===== config.mk =====
export PLATFORM = asap7
export DESIGN_NAME = bcd_countdown_timer_n
export DESIGN_NICKNAME = d
export VERILOG_FILES = /design/src/rtl/bcd_countdown_timer_n.sv
export SDC_FILE = /design/constraint.sdc
export NUM_CORES = 1
export LEC_CHECK = 0
export ABC_AREA = 1
export BUFFER_PORTS_ARGS = -buffer_cell BUFx4_ASAP7_75t_R
export CAP_MARGIN = 20
export CORE_AREA = 2.5 2.5 9.9 15.5
export CORNER = TC
export DETAILED_ROUTE_END_ITERATION = 8
export DIE_AREA = 0 0 12.4 18
export GPL_TIMING_DRIVEN = 0
export PLACE_DENSITY_LB_ADDON = 0.1
export SYNTH_ARGS = -nofsm -noshare
export SYNTH_HDL_FRONTEND = slang
export SYNTH_SLANG_ARGS = --single-unit

===== constraint.sdc =====
# times in ps, capacitances in fF
create_clock -name clk -period 283 [get_ports clk]
set_input_delay 14.15 -clock clk [delete_from_list [all_inputs] [get_ports clk]]
set_output_delay 14.15 -clock clk [all_outputs]
set_load 0.5 [all_outputs]

===== src/rtl/bcd_countdown_timer_n.sv =====
`default_nettype none
// ============================================================================
// Module   : bcd_countdown_timer_n
// Purpose  : N-digit BCD up/down timer with built-in tick prescaler,
//            pause/resume, timeout level/pulse and running status.
// Revision : 1.0 - initial release
// ============================================================================
module bcd_countdown_timer_n #(
  parameter int NUM_DIGITS = 2,
  parameter int TICK_DIV   = 50000000
) (
  input  logic                    clk,
  input  logic                    rst,
  input  logic                    load,
  input  logic [4*NUM_DIGITS-1:0] load_value,
  input  logic                    count_up,
  input  logic                    enable,
  output logic [4*NUM_DIGITS-1:0] digits,
  output logic                    timeout,
  output logic                    timeout_pulse,
  output logic                    running
);

  localparam int            C_W         = 4 * NUM_DIGITS;
  localparam int            C_PW        = (TICK_DIV > 1) ? $clog2(TICK_DIV) : 1;
  localparam logic [C_PW-1:0] C_PRESC_MAX = C_PW'(TICK_DIV - 1);

  typedef enum logic [1:0] {
    S_IDLE  = 2'd0,
    S_ARMED = 2'd1,
    S_RUN   = 2'd2,
    S_DONE  = 2'd3
  } state_t;

  state_t          state_q;
  logic [C_W-1:0]  digits_q;
  logic [C_W-1:0]  target_q;
  logic            mode_up_q;
  logic [C_PW-1:0] presc_q;
  logic            timeout_q;
  logic            pulse_q;
  logic            running_q;

  logic [C_W-1:0]  w_clamped;
  logic [C_W-1:0]  w_dec;
  logic [C_W-1:0]  w_inc;
  logic [C_W-1:0]  digits_d;
  logic            w_tick_terminal;
  logic            w_load_terminal;

  // Out-of-range nibbles on the load bus are saturated to 9 digit by digit
  for (genvar gi = 0; gi < NUM_DIGITS; gi++) begin : g_clamp
    assign w_clamped[4*gi +: 4] = (load_value[4*gi +: 4] > 4'd9) ? 4'd9
                                                                 : load_value[4*gi +: 4];
  end

  // Ripple BCD decrement (borrow) and increment (carry) of the current count
  always_comb begin
    logic v_borrow;
    logic v_carry;
    w_dec    = digits_q;
    w_inc    = digits_q;
    v_borrow = 1'b1;
    v_carry  = 1'b1;
    for (int i = 0; i < NUM_DIGITS; i++) begin
      if (v_borrow) begin
        if (digits_q[4*i +: 4] == 4'd0) begin
          w_dec[4*i +: 4] = 4'd9;
        end else begin
          w_dec[4*i +: 4] = digits_q[4*i +: 4] - 4'd1;
          v_borrow        = 1'b0;
        end
      end
      if (v_carry) begin
        if (digits_q[4*i +: 4] >= 4'd9) begin
          w_inc[4*i +: 4] = 4'd0;
        end else begin
          w_inc[4*i +: 4] = digits_q[4*i +: 4] + 4'd1;
          v_carry         = 1'b0;
        end
      end
    end
  end

  // Count value after a tick and whether that value ends the run
  assign digits_d        = mode_up_q ? w_inc : w_dec;
  assign w_tick_terminal = mode_up_q ? (w_inc == target_q) : (w_dec == '0);
  // A zero load is terminal in both modes (down start 0 or up target 0)
  assign w_load_terminal = (w_clamped == '0);

  // Timer FSM with prescaler; every output is a register updated here
  always_ff @(posedge clk or posedge rst) begin
    if (rst) begin
      state_q   <= S_IDLE;
      digits_q  <= '0;
      target_q  <= '0;
      mode_up_q <= 1'b0;
      presc_q   <= '0;
      timeout_q <= 1'b0;
      pulse_q   <= 1'b0;
      running_q <= 1'b0;
    end else begin
      pulse_q <= 1'b0;
      if (load) begin
        // Load overrides everything, including a tick due this cycle
        mode_up_q <= count_up;
        presc_q   <= '0;
        running_q <= 1'b0;
        if (count_up) begin
          digits_q <= '0;
          target_q <= w_clamped;
        end else begin
          digits_q <= w_clamped;
        end
        if (w_load_terminal) begin
          state_q   <= S_DONE;
          timeout_q <= 1'b1;
          pulse_q   <= 1'b1;
        end else begin
          state_q   <= S_ARMED;
          timeout_q <= 1'b0;
        end
      end else begin
        case (state_q)
          S_IDLE: begin
            state_q <= S_IDLE;
          end
          S_ARMED: begin
            // Prescaler holds here so a resume finishes the partial period
            if (enable) begin
              state_q   <= S_RUN;
              running_q <= 1'b1;
            end
          end
          S_RUN: begin
            if (!enable) begin
              state_q   <= S_ARMED;
              running_q <= 1'b0;
            end else if (presc_q == C_PRESC_MAX) begin
              presc_q  <= '0;
              digits_q <= digits_d;
              if (w_tick_terminal) begin
                state_q   <= S_DONE;
                running_q <= 1'b0;
                timeout_q <= 1'b1;
                pulse_q   <= 1'b1;
              end
            end else begin
              presc_q <= presc_q + 1'b1;
            end
          end
          S_DONE: begin
            state_q <= S_DONE;
          end
          default: begin
            state_q   <= S_IDLE;
            running_q <= 1'b0;
          end
        endcase
      end
    end
  end

  assign digits        = digits_q;
  assign timeout       = timeout_q;
  assign timeout_pulse = pulse_q;
  assign running       = running_q;

endmodule
`default_nettype wire


==> results.sh, run 1 <==
export IMPL_fin_crit_sh_pct=112
export IMPL_synth_warnings=1
export IMPL_routed_wl_m4_um=72
export IMPL_slew_headroom_pct=60.9
export IMPL_die_area_um2=223
export IMPL_ios=24
export IMPL_synth_cells=397
export IMPL_start_kind="flip-flop"
export IMPL_clock_latency_ps=58
export IMPL_crit_fanout=7
export IMPL_violations="negative setup slack"
export IMPL_rows=47
export IMPL_slowest_delay_ps=64
export IMPL_syn_area_um2=50.3
export IMPL_rsz0062_at_grt="true"
export IMPL_grt_first_pass_wirelength_mm=1.78
export IMPL_worst_slack_ps=-32.7
export IMPL_synth_yosys_seq_area_share_pct=36.2
export IMPL_vias_per_cell=6.29
export IMPL_area_growth_pct=27.4
export IMPL_powerDensity_nw_per_um2=8990
export IMPL_avgRoutedWirePerCell_um=1.86
export IMPL_path_clk_slew_ps=26
export IMPL_path_cells="BUFx6f, AND2x4, AOI21x1, BUFx3, AOI21x1, XNOR2x2, NAND2x1, NOR3x1, OAI21x1, BUFx3, AOI22x1"
export IMPL_cp_end_kind="flip-flop"
export IMPL_p_leak_nw=50.5
export IMPL_drtIter0Drc=135
export IMPL_hold_path_class="in2reg"
export IMPL_detail_route_antenna_nets=0
export IMPL_clockBufferDepth=2
export IMPL_yosysMostFrequentCell="INVx1"
export IMPL_maxCapViolCount=0
export IMPL_crit_required_ps=322
export IMPL_chipHeight_um=18
export IMPL_skew_ps=3.89
export IMPL_port_buffers=23
export IMPL_max_freq_ghz=3.17
export IMPL_grt_use_m3_pct=15.5
export IMPL_worstSetupStartpoint="digits[0]"
export IMPL_critical_path_slowest_cell="DFFASRHQNx1"
export IMPL_grt_pass1_vias=3627
export IMPL_m2_length_um=338
export IMPL_die_w_um=12.4
export IMPL_hold_slack_ps=3.39
export IMPL_p_switching_mw=0.233
export IMPL_nets=533
export IMPL_grt_max_degree=26
export IMPL_ys_async_sr_fraction_pct=100
export IMPL_avgSynthCellArea_um2=0.127
export IMPL_ys_ff_latch=48
export IMPL_wl_mm=1.14
export IMPL_start_util_pct=54.0
export IMPL_synth_common_cells="INVx1, DFFASRHQNx1, NOR2x1"
export IMPL_status="finished with violations"
export IMPL_worstMarginPinSlew_ps=125
export IMPL_hold_violations=0
export IMPL_synth_distinct_cells=37
export IMPL_grt_busiest_layer="M3"
export IMPL_synth_top_area_share_pct=36.2
export IMPL_finalPower_mw=0.577
export IMPL_r2r_start="digits[0]"
export IMPL_clock_sinks=48
export IMPL_dr_wl_m3_um=698
export IMPL_ys_top_cells_by_area="DFFASRHQNx1, NOR2x1, NAND2x1"
export IMPL_setup_viol=21
export IMPL_rr_worst_depth=11
export IMPL_path_class="reg2reg"
export IMPL_cts_root_buf="BUFx4"
export IMPL_worstHoldStart="load_value[2]"
export IMPL_comb_power_share_pct=53.1
export IMPL_use_m2_pct=10.8
export IMPL_intPower_mw=0.344
export IMPL_diodes=0
export IMPL_synth_top_area_cell="DFFASRHQNx1"
export IMPL_cp_endpoint="state_q[0]"
export IMPL_r2r_end="state_q[0]"
export IMPL_clkPwrFrac_pct=19.7
export IMPL_drive_above_1_share_pct=31.2
export IMPL_gp_congestion=0.564
export IMPL_detailed_place_hpwl_um=856
export IMPL_cts_tree="done"
export IMPL_utilization_pct=68.8
export IMPL_p_sw_share_pct=40.3
export IMPL_num_vias=3860
export IMPL_crit_arrival_ps=355
export IMPL_post_route_drc_count=0
export IMPL_firstDrtPassIters=4
export IMPL_stdcell_area_um2=64.1
export IMPL_fin_crit_ps=316
export IMPL_grt_overflow=0
export IMPL_use_m4_pct=1.03
export IMPL_grtUsageTotal_pct=6.16
export IMPL_numCtsBuffers=5
export IMPL_ir_drop_mv=2.54
export IMPL_slew_viol_final=0
export IMPL_r2r_slack_ps=-33
export IMPL_coreArea_um2=93.2
export IMPL_synth_flop_cell="DFFASRHQNx1"
export IMPL_power_frac_seq_pct=27.2
export IMPL_placed_area_um2=58.5
export IMPL_cts_htree_levels=2
## state kept, by name (all words and copies together) (netlist names)
| name | flops |
|---|---|
| running | 1 |
| timeout | 1 |
| target_q | 8 |
| state_q | 2 |
| timeout_pulse | 1 |
| digits | 8 |
| mode_up_q | 1 |
| presc_q | 26 |
## layout by cell type, fill, tap and decap left out, types with 5 or more instances in the layout
cell type and instances:
BUFx2 19, AND4x1 5, BUFx4 28, OAI21x1 22, INVx2 8, XOR2x2 12
OA21x2 6, AND2x4 7, XNOR2x2 5, BUFx3 34, AND2x2 12, INVx1 52
AND3x1 22, AO21x1 31, AOI21x1 17, DFFASRHQNx1 48, NOR2x1 42, AO32x1 10
TIEHIx1 48, NAND2x1 29, OR3x1 13, BUFx6f 9
## power by group through the flow
stage               combinational [mW]  clock, mW  sequential (mW)
finish                           0.306      0.114            0.157
global route                     0.319      0.120            0.158
floorplan                        0.235          0            0.161
CTS                              0.301      0.116            0.157
detailed placement               0.283          0            0.162
global placement                 0.279          0            0.162
## layer usage
metal / vias to the layer above / share of wire (%)
M1: 1506 / -
M2: 2131 / 30
M3: 194 / 61
M4: 29 / 6.3
M5: 0 / 2.7
M6: 0 / 0
M7: - / 0
## cell families after synthesis
kind of cell,synth area share [%]
other,0.0869
flip-flops,36.2
buffers and inverters,8.37
XOR/XNOR,5.42
AO/OA/AOI/OAI,20.8
AND/OR/NAND/NOR,29.2
## metrics by stage
step	cells	setup slack [ps]	TNS (ps)
finish	614	-32.7	-270
CTS	601	-38.6	-246
floorplan	444	-30.3	-302
global placement	561	-51.3	-1049
detailed placement	562	-55.5	-1191
global route	614	-43.6	-494
## critical path, delay by kind of cell (launching register included)
kind | cells | cell delay [ps]
AOI/OAI and AO/OA | 4 | 71
xor gates and xnor gates | 1 | 32
DFF | 1 | 64
buffers and inverters | 3 | 78
and+or+nand+nor | 3 | 49
## area by class of cell
| class | instances | area, µm² |
|---|---|---|
| Tie cell | 48 | 2.10 |
| Inverter | 63 | 3.00 |
| Timing Repair Buffer | 69 | 6.81 |
| Tap cell | 94 | 2.74 |
| Buffer | 17 | 1.72 |
| Fill cell | 572 | 29.1 |
| Sequential cell | 48 | 18.2 |
| Multi-Input combinational cell | 268 | 28.8 |
| Clock buffer | 7 | 0.787 |
## worst min path at each step
stage                     cells after the start           to
after global routing                          4  target_q[2]
final                                         4  target_q[2]
after floorplan                               1  target_q[3]
after detailed placement                      2    digits[6]
after CTS                                     3    digits[6]
after global placement                        3  target_q[6]
## what timing repair did
item	4_1_cts	5_1_grt
setup buffers	23	12
setup endpoints to repair	34	30
hold endpoints to repair	33	3
pin swaps	16	12
gates resized for setup	29	7
gates cloned	2	0
hold buffers	8	2
Power figures use the tool's default switching activity.
==> run 2, diff against run 1 <==
- clock period: 283 -> 320 ps (I/O delays scaled with it)
==> run 2 against run 1 <==
Compared with the run above: the flow now finishes without violations; total power decreased by 10%; clock-buffer cell count did not move; via count fell by 2.1%; non-clock buffer count decreased by 6; utilization down 1.3 points; combinational power is 8.8% lower; critical path depth increased by 1; die area unchanged; final cell count shrank 0.98%; wire length fell by 4.8%; final area fell by 1.9%; sequential share of layout area is 0.55 points higher.
==> results.sh, run 2 (synthesis gave the netlist of run 1 again) <==
export IMPL_status="complete, no violations"
export IMPL_critPathTopFamily="buffers and inverters"
export IMPL_finalPower_mw=0.518
export IMPL_detail_route_antenna_nets=0
export IMPL_die_area_um2=223
export IMPL_layout_commonest_cell="INVx1"
export IMPL_path_cells="BUFx6f, AND2x4, AOI21x1, BUFx6f, NAND2x2, OAI21x1, XOR2x2, NAND2x1, NOR3x1, OAI21x1, BUFx3, AOI22x1"
export IMPL_fin_crit_ps=316
export IMPL_utilization_pct=67.5
export IMPL_path_buf_inv=3
export IMPL_regMostFlops="presc_q"
export IMPL_powerDensity_nw_per_um2=8240
export IMPL_grtUsageTotal_pct=5.92
export IMPL_gp_congestion=0.570
export IMPL_path_clk_slew_ps=28
export IMPL_grt_overflow=0
export IMPL_worst_slack_ps=4.46
export IMPL_r2r_start="digits[0]"
export IMPL_ir_drop_mv=2.53
export IMPL_wl_mm=1.09
export IMPL_dp_slack_ps=-29.0
export IMPL_p_leak_nw=47.7
export IMPL_die_w_um=12.4
export IMPL_port_buffers=23
export IMPL_maxCapViolCount=0
export IMPL_firstDrtPassIters=4
export IMPL_drtIter0Drc=102
export IMPL_most_common_layout_cells="INVx1, DFFASRHQNx1, TIEHIx1"
export IMPL_clockBufferDepth=2
export IMPL_cts_root_buf="BUFx4"
export IMPL_skew_ps=5.10
export IMPL_ios=24
export IMPL_avgRoutedWirePerCell_um=1.78
export IMPL_cp_end_kind="flip-flop"
export IMPL_chipHeight_um=18
export IMPL_slowest_delay_ps=62
export IMPL_worstHoldStart="load_value[7]"
export IMPL_start_util_pct=54.0
export IMPL_path_class="reg2reg"
export IMPL_max_freq_ghz=3.17
export IMPL_crit_fanout=7
export IMPL_worstSetupStartpoint="digits[0]"
export IMPL_nets=527
export IMPL_crit_required_ps=360
export IMPL_fin_crit_sh_pct=98.6
export IMPL_clock_sinks=48
export IMPL_diodes=0
export IMPL_numCtsBuffers=5
export IMPL_slew_headroom_pct=66.3
export IMPL_setup_viol=0
export IMPL_grt_max_degree=27
export IMPL_crit_arrival_ps=355
export IMPL_vias_per_cell=6.22
export IMPL_cts_tree="done"
export IMPL_detailed_place_hpwl_um=854
export IMPL_cts_htree_levels=2
export IMPL_post_route_drc_count=0
export IMPL_num_vias=3780
export IMPL_start_kind="flip-flop"
export IMPL_n_fill_cell=532
export IMPL_hold_path_class="in2reg"
export IMPL_hold_violations=0
export IMPL_grt_pass1_vias=3651
export IMPL_r2r_slack_ps=4
export IMPL_grt_first_pass_wirelength_mm=1.73
export IMPL_largest_register_ffs=26
export IMPL_coreArea_um2=93.2
export IMPL_critical_path_slowest_cell="DFFASRHQNx1"
export IMPL_clock_latency_ps=59
export IMPL_rsz0062_at_grt="true"
export IMPL_area_growth_pct=25.0
export IMPL_slew_viol_final=0
export IMPL_worstMarginPinSlew_ps=108
export IMPL_drive_above_1_share_pct=30.2
export IMPL_rows=47
## run 2: changes by cell type in the layout (fill, tap and decap cells not counted), moves of 2 or more
cell	before	now
BUFx6f	9	6
NOR2x1	42	40
NOR2x2	3	5
INVx2	8	10
AND2x4	7	1
AND2x2	12	18
INVx4	3	0
BUFx3	34	30
BUFx4f	0	2
## run 2: power breakdown
group / internal, mW / switching, mW
clock network: 0.0447 / 0.0557
logic: 0.135 / 0.144
registers: 0.131 / 0.00800
total: 0.310 / 0.208
## run 2: routing by layer
metal	global-route usage, %	share of wire [%]	wire length, µm	vias up
M1	-	-	-	1494
M2	10.1	31	334	2100
M3	15.4	62	669	164
M4	1.14	5.3	57	22
M5	1.32	2.1	23	0
M6	0	0	0	0
M7	0	0	0	-
## run 2: layout make-up
type                            count  area (µm²)  share of cell area (%)
Inverter                           63        2.90                    4.61
Timing Repair Buffer               63        6.14                    9.76
Sequential cell                    48        18.2                    28.9
Tap cell                           94        2.74                    4.36
Tie cell                           48        2.10                    3.34
Multi-Input combinational cell    268        28.5                    45.3
Buffer                             17        1.57                    2.50
Clock buffer                        7       0.787                    1.25
## run 2: stage by stage
| stage | cells | hold slack (ps) | cell area [µm²] | TNS, ps |
|---|---|---|---|---|
| 2_1_floorplan | 444 | 23.9 | 52.4 | 0 |
| 3_3_place_gp | 561 | 53.3 | 57.5 | -266 |
| 3_5_place_dp | 562 | 50.0 | 57.9 | -327 |
| 4_1_cts | 587 | 0.934 | 60.4 | 0 |
| 5_1_grt | 608 | 0.404 | 62.9 | -4.08 |
| 6_report | 608 | 1.25 | 62.9 | 0 |
## run 2: worst register-to-register path: cells and delay by family (launching register included)
kind	cells	stage delay, ps
DFF	1	62
xor gates and xnor gates	1	36
and+or+nand+nor	4	70
buffers and inverters	3	70
AOI/OAI and AO/OA	4	58
## run 2: worst paths after layout
| check | endpoint | cells after the start |
|---|---|---|
| worst max-delay path | state_q[0] | 12 |
| min in group asynchronous | target_q[6] | 4 |
| max in group asynchronous | presc_q[21] | 5 |
| worst min register to register | presc_q[15] | 1 |
| worst min-delay path | target_q[6] | 4 |
| worst max register to register | state_q[0] | 12 |
## run 2: timing repair
item,4_1_cts,5_1_grt
pin swaps,5,13
endpoints found under the setup margin,25,17
resized for setup,4,15
hold buffers,7,1
endpoints found under the hold margin,30,1
setup buffers,11,20
==> run 3, diff against run 2 <==
--- a/config.mk
+++ b/config.mk
@@ -16,2 +16,4 @@
 export PLACE_DENSITY_LB_ADDON = 0.1
+export RECOVER_POWER = 100
+export SLEW_MARGIN = 10
 export SYNTH_ARGS = -nofsm -noshare
==> constraint.sdc (replaced) <==
# times in ps, capacitances in fF
create_clock -name clk -period 320 [get_ports clk]
set_input_delay 64 -clock clk [delete_from_list [all_inputs] [get_ports clk]]
set_output_delay 64 -clock clk [all_outputs]
set_load 0.5 [all_outputs]
==> run 3 against run 2 <==
Compared with the run above: worst hold slack better by 32 ps; worst setup slack improved by 1.4 ps; sequential share of layout area rose by 0.39 points; combinational power hardly changed; total power down 0.63%; clock-buffer cell count unchanged; global-route usage about the same; die area unchanged; final cell count decreased by 1.3%; first-iteration DRC count down 13%; largest cell class unchanged; largest power group unchanged.
==> results.sh, run 3 (synthesis gave the netlist of run 1 again) <==
export IMPL_status="complete, no violations"
export IMPL_setup_viol=0
export IMPL_grtUsageTotal_pct=5.88
export IMPL_worstMarginPinSlew_ps=190
export IMPL_ir_drop_mv=2.52
export IMPL_intPower_mw=0.308
export IMPL_hold_slack_ps=33.4
export IMPL_detail_route_antenna_nets=0
export IMPL_p_leak_nw=46.7
export IMPL_cp_end_kind="flip-flop"
export IMPL_max_freq_ghz=3.18
export IMPL_coreArea_um2=93.2
export IMPL_crit_arrival_ps=354
export IMPL_rows=47
export IMPL_fin_crit_ps=314
export IMPL_firstDrtPassIters=4
export IMPL_grt_pass1_vias=3615
export IMPL_finalPower_mw=0.515
export IMPL_port_buffers=23
export IMPL_drtIter0Drc=89
export IMPL_nets=519
export IMPL_layout_commonest_cell="INVx1"
export IMPL_finalNonFillerCells=600
export IMPL_cts_root_buf="BUFx4"
export IMPL_critical_path_slowest_cell="DFFASRHQNx1"
export IMPL_clock_latency_ps=59
export IMPL_fin_crit_sh_pct=98.2
export IMPL_slew_viol_final=0
export IMPL_grt_max_degree=27
export IMPL_slew_headroom_pct=40.5
export IMPL_crit_fanout=7
export IMPL_diodes=0
export IMPL_chipHeight_um=18
export IMPL_hold_path_class="in2reg"
export IMPL_start_util_pct=54.0
export IMPL_path_clk_slew_ps=28
export IMPL_largest_register_ffs=26
export IMPL_cts_hold_buf=0
export IMPL_regMostFlops="presc_q"
export IMPL_utilization_pct=66.6
export IMPL_clock_sinks=48
export IMPL_cts_htree_levels=2
export IMPL_rsz0062_at_grt="true"
export IMPL_num_vias=3728
export IMPL_path_cells="BUFx6f, AND2x4, AOI21x1, BUFx6f, NAND2x2, OAI21x1, XOR2x2, NAND2x1, NOR3x1, OAI21x1, BUFx3, AOI22x1"
export IMPL_avgRoutedWirePerCell_um=1.80
export IMPL_n_fill_cell=547
export IMPL_cts_tree="done"
export IMPL_powerDensity_nw_per_um2=8300
export IMPL_p_sw_share_pct=40.2
export IMPL_die_w_um=12.4
export IMPL_area_growth_pct=23.3
export IMPL_post_route_drc_count=0
export IMPL_clockBufferDepth=2
export IMPL_r2r_slack_ps=6
export IMPL_die_area_um2=223
export IMPL_numCtsBuffers=5
export IMPL_start_kind="flip-flop"
export IMPL_detailed_place_hpwl_um=854
export IMPL_wl_mm=1.08
export IMPL_power_frac_seq_pct=26.9
export IMPL_crit_required_ps=360
export IMPL_maxCapViolCount=0
export IMPL_p_switching_mw=0.207
export IMPL_dp_cells=562
export IMPL_grt_first_pass_wirelength_mm=1.72
export IMPL_slowest_delay_ps=62
export IMPL_drive_above_1_share_pct=28.9
export IMPL_most_common_layout_cells="INVx1, DFFASRHQNx1, TIEHIx1"
export IMPL_hold_violations=0
export IMPL_clkPwrFrac_pct=19.4
export IMPL_vias_per_cell=6.21
export IMPL_skew_ps=4.88
export IMPL_path_class="reg2reg"
export IMPL_grt_overflow=0
export IMPL_gp_congestion=0.570
export IMPL_ios=24
export IMPL_comb_power_share_pct=53.6
run 3: worst max-delay path: cells and delay by family, from the launching register on:
family	cells	cell delay, ps
buffers and inverters	3	70
DFF	1	62
AOI/OAI and AO/OA	4	58
xor gates and xnor gates	1	36
and+or+nand+nor	4	65
run 3: power groups by stage:
stage	Combinational, mW	Sequential (mW)	Clock, mW
2_1_floorplan	0.203	0.142	0
3_3_place_gp	0.241	0.143	0
3_5_place_dp	0.244	0.143	0
4_1_cts	0.256	0.139	0.102
5_1_grt	0.288	0.139	0.107
6_report	0.276	0.139	0.100
run 3: per-layer routing:
| metal | vias to the layer above | global-route usage [%] | routed length (µm) |
|---|---|---|---|
| M5 | 0 | 1.59 | 33 |
| M6 | 0 | 0 | 0 |
| M1 | 1478 | - | - |
| M7 | - | 0 | 0 |
| M4 | 25 | 1.10 | 53 |
| M2 | 2080 | 10.0 | 334 |
| M3 | 145 | 15.1 | 659 |
run 3: final cells by class:
type	instances	area [µm²]	area share, %
Tie cell	48	2.10	3.38
Tap cell	94	2.74	4.42
Buffer	17	1.57	2.54
Timing Repair Buffer	55	5.31	8.55
Sequential cell	48	18.2	29.3
Multi-Input combinational cell	268	28.5	45.9
Clock buffer	7	0.787	1.27
Inverter	63	2.89	4.65
run 3: stage by stage:
step           setup slack, ps  area, µm²  setup TNS, ps
6_report                  5.90       62.1              0
5_1_grt                  -2.07       62.1          -4.00
4_1_cts                  0.737       59.9              0
3_5_place_dp             -29.0       57.9           -359
3_3_place_gp             -26.3       57.5           -311
2_1_floorplan             2.66       52.4              0
run 3: path summary, 6_finish.rpt:
path	from	end	cells after the start
max	digits[0]	state_q[0]	12
max in group asynchronous	rst	presc_q[21]	3
min	load_value[7]	target_q[7]	2
max reg2reg	digits[0]	state_q[0]	12
min reg2reg	presc_q[15]	presc_q[15]	1
min in group asynchronous	rst	timeout_pulse	2
run 3: what timing repair did:
item	in CTS	in global routing
setup buffers	11	20
setup endpoints to repair	25	17
pin swaps	5	13
resized for setup	4	15
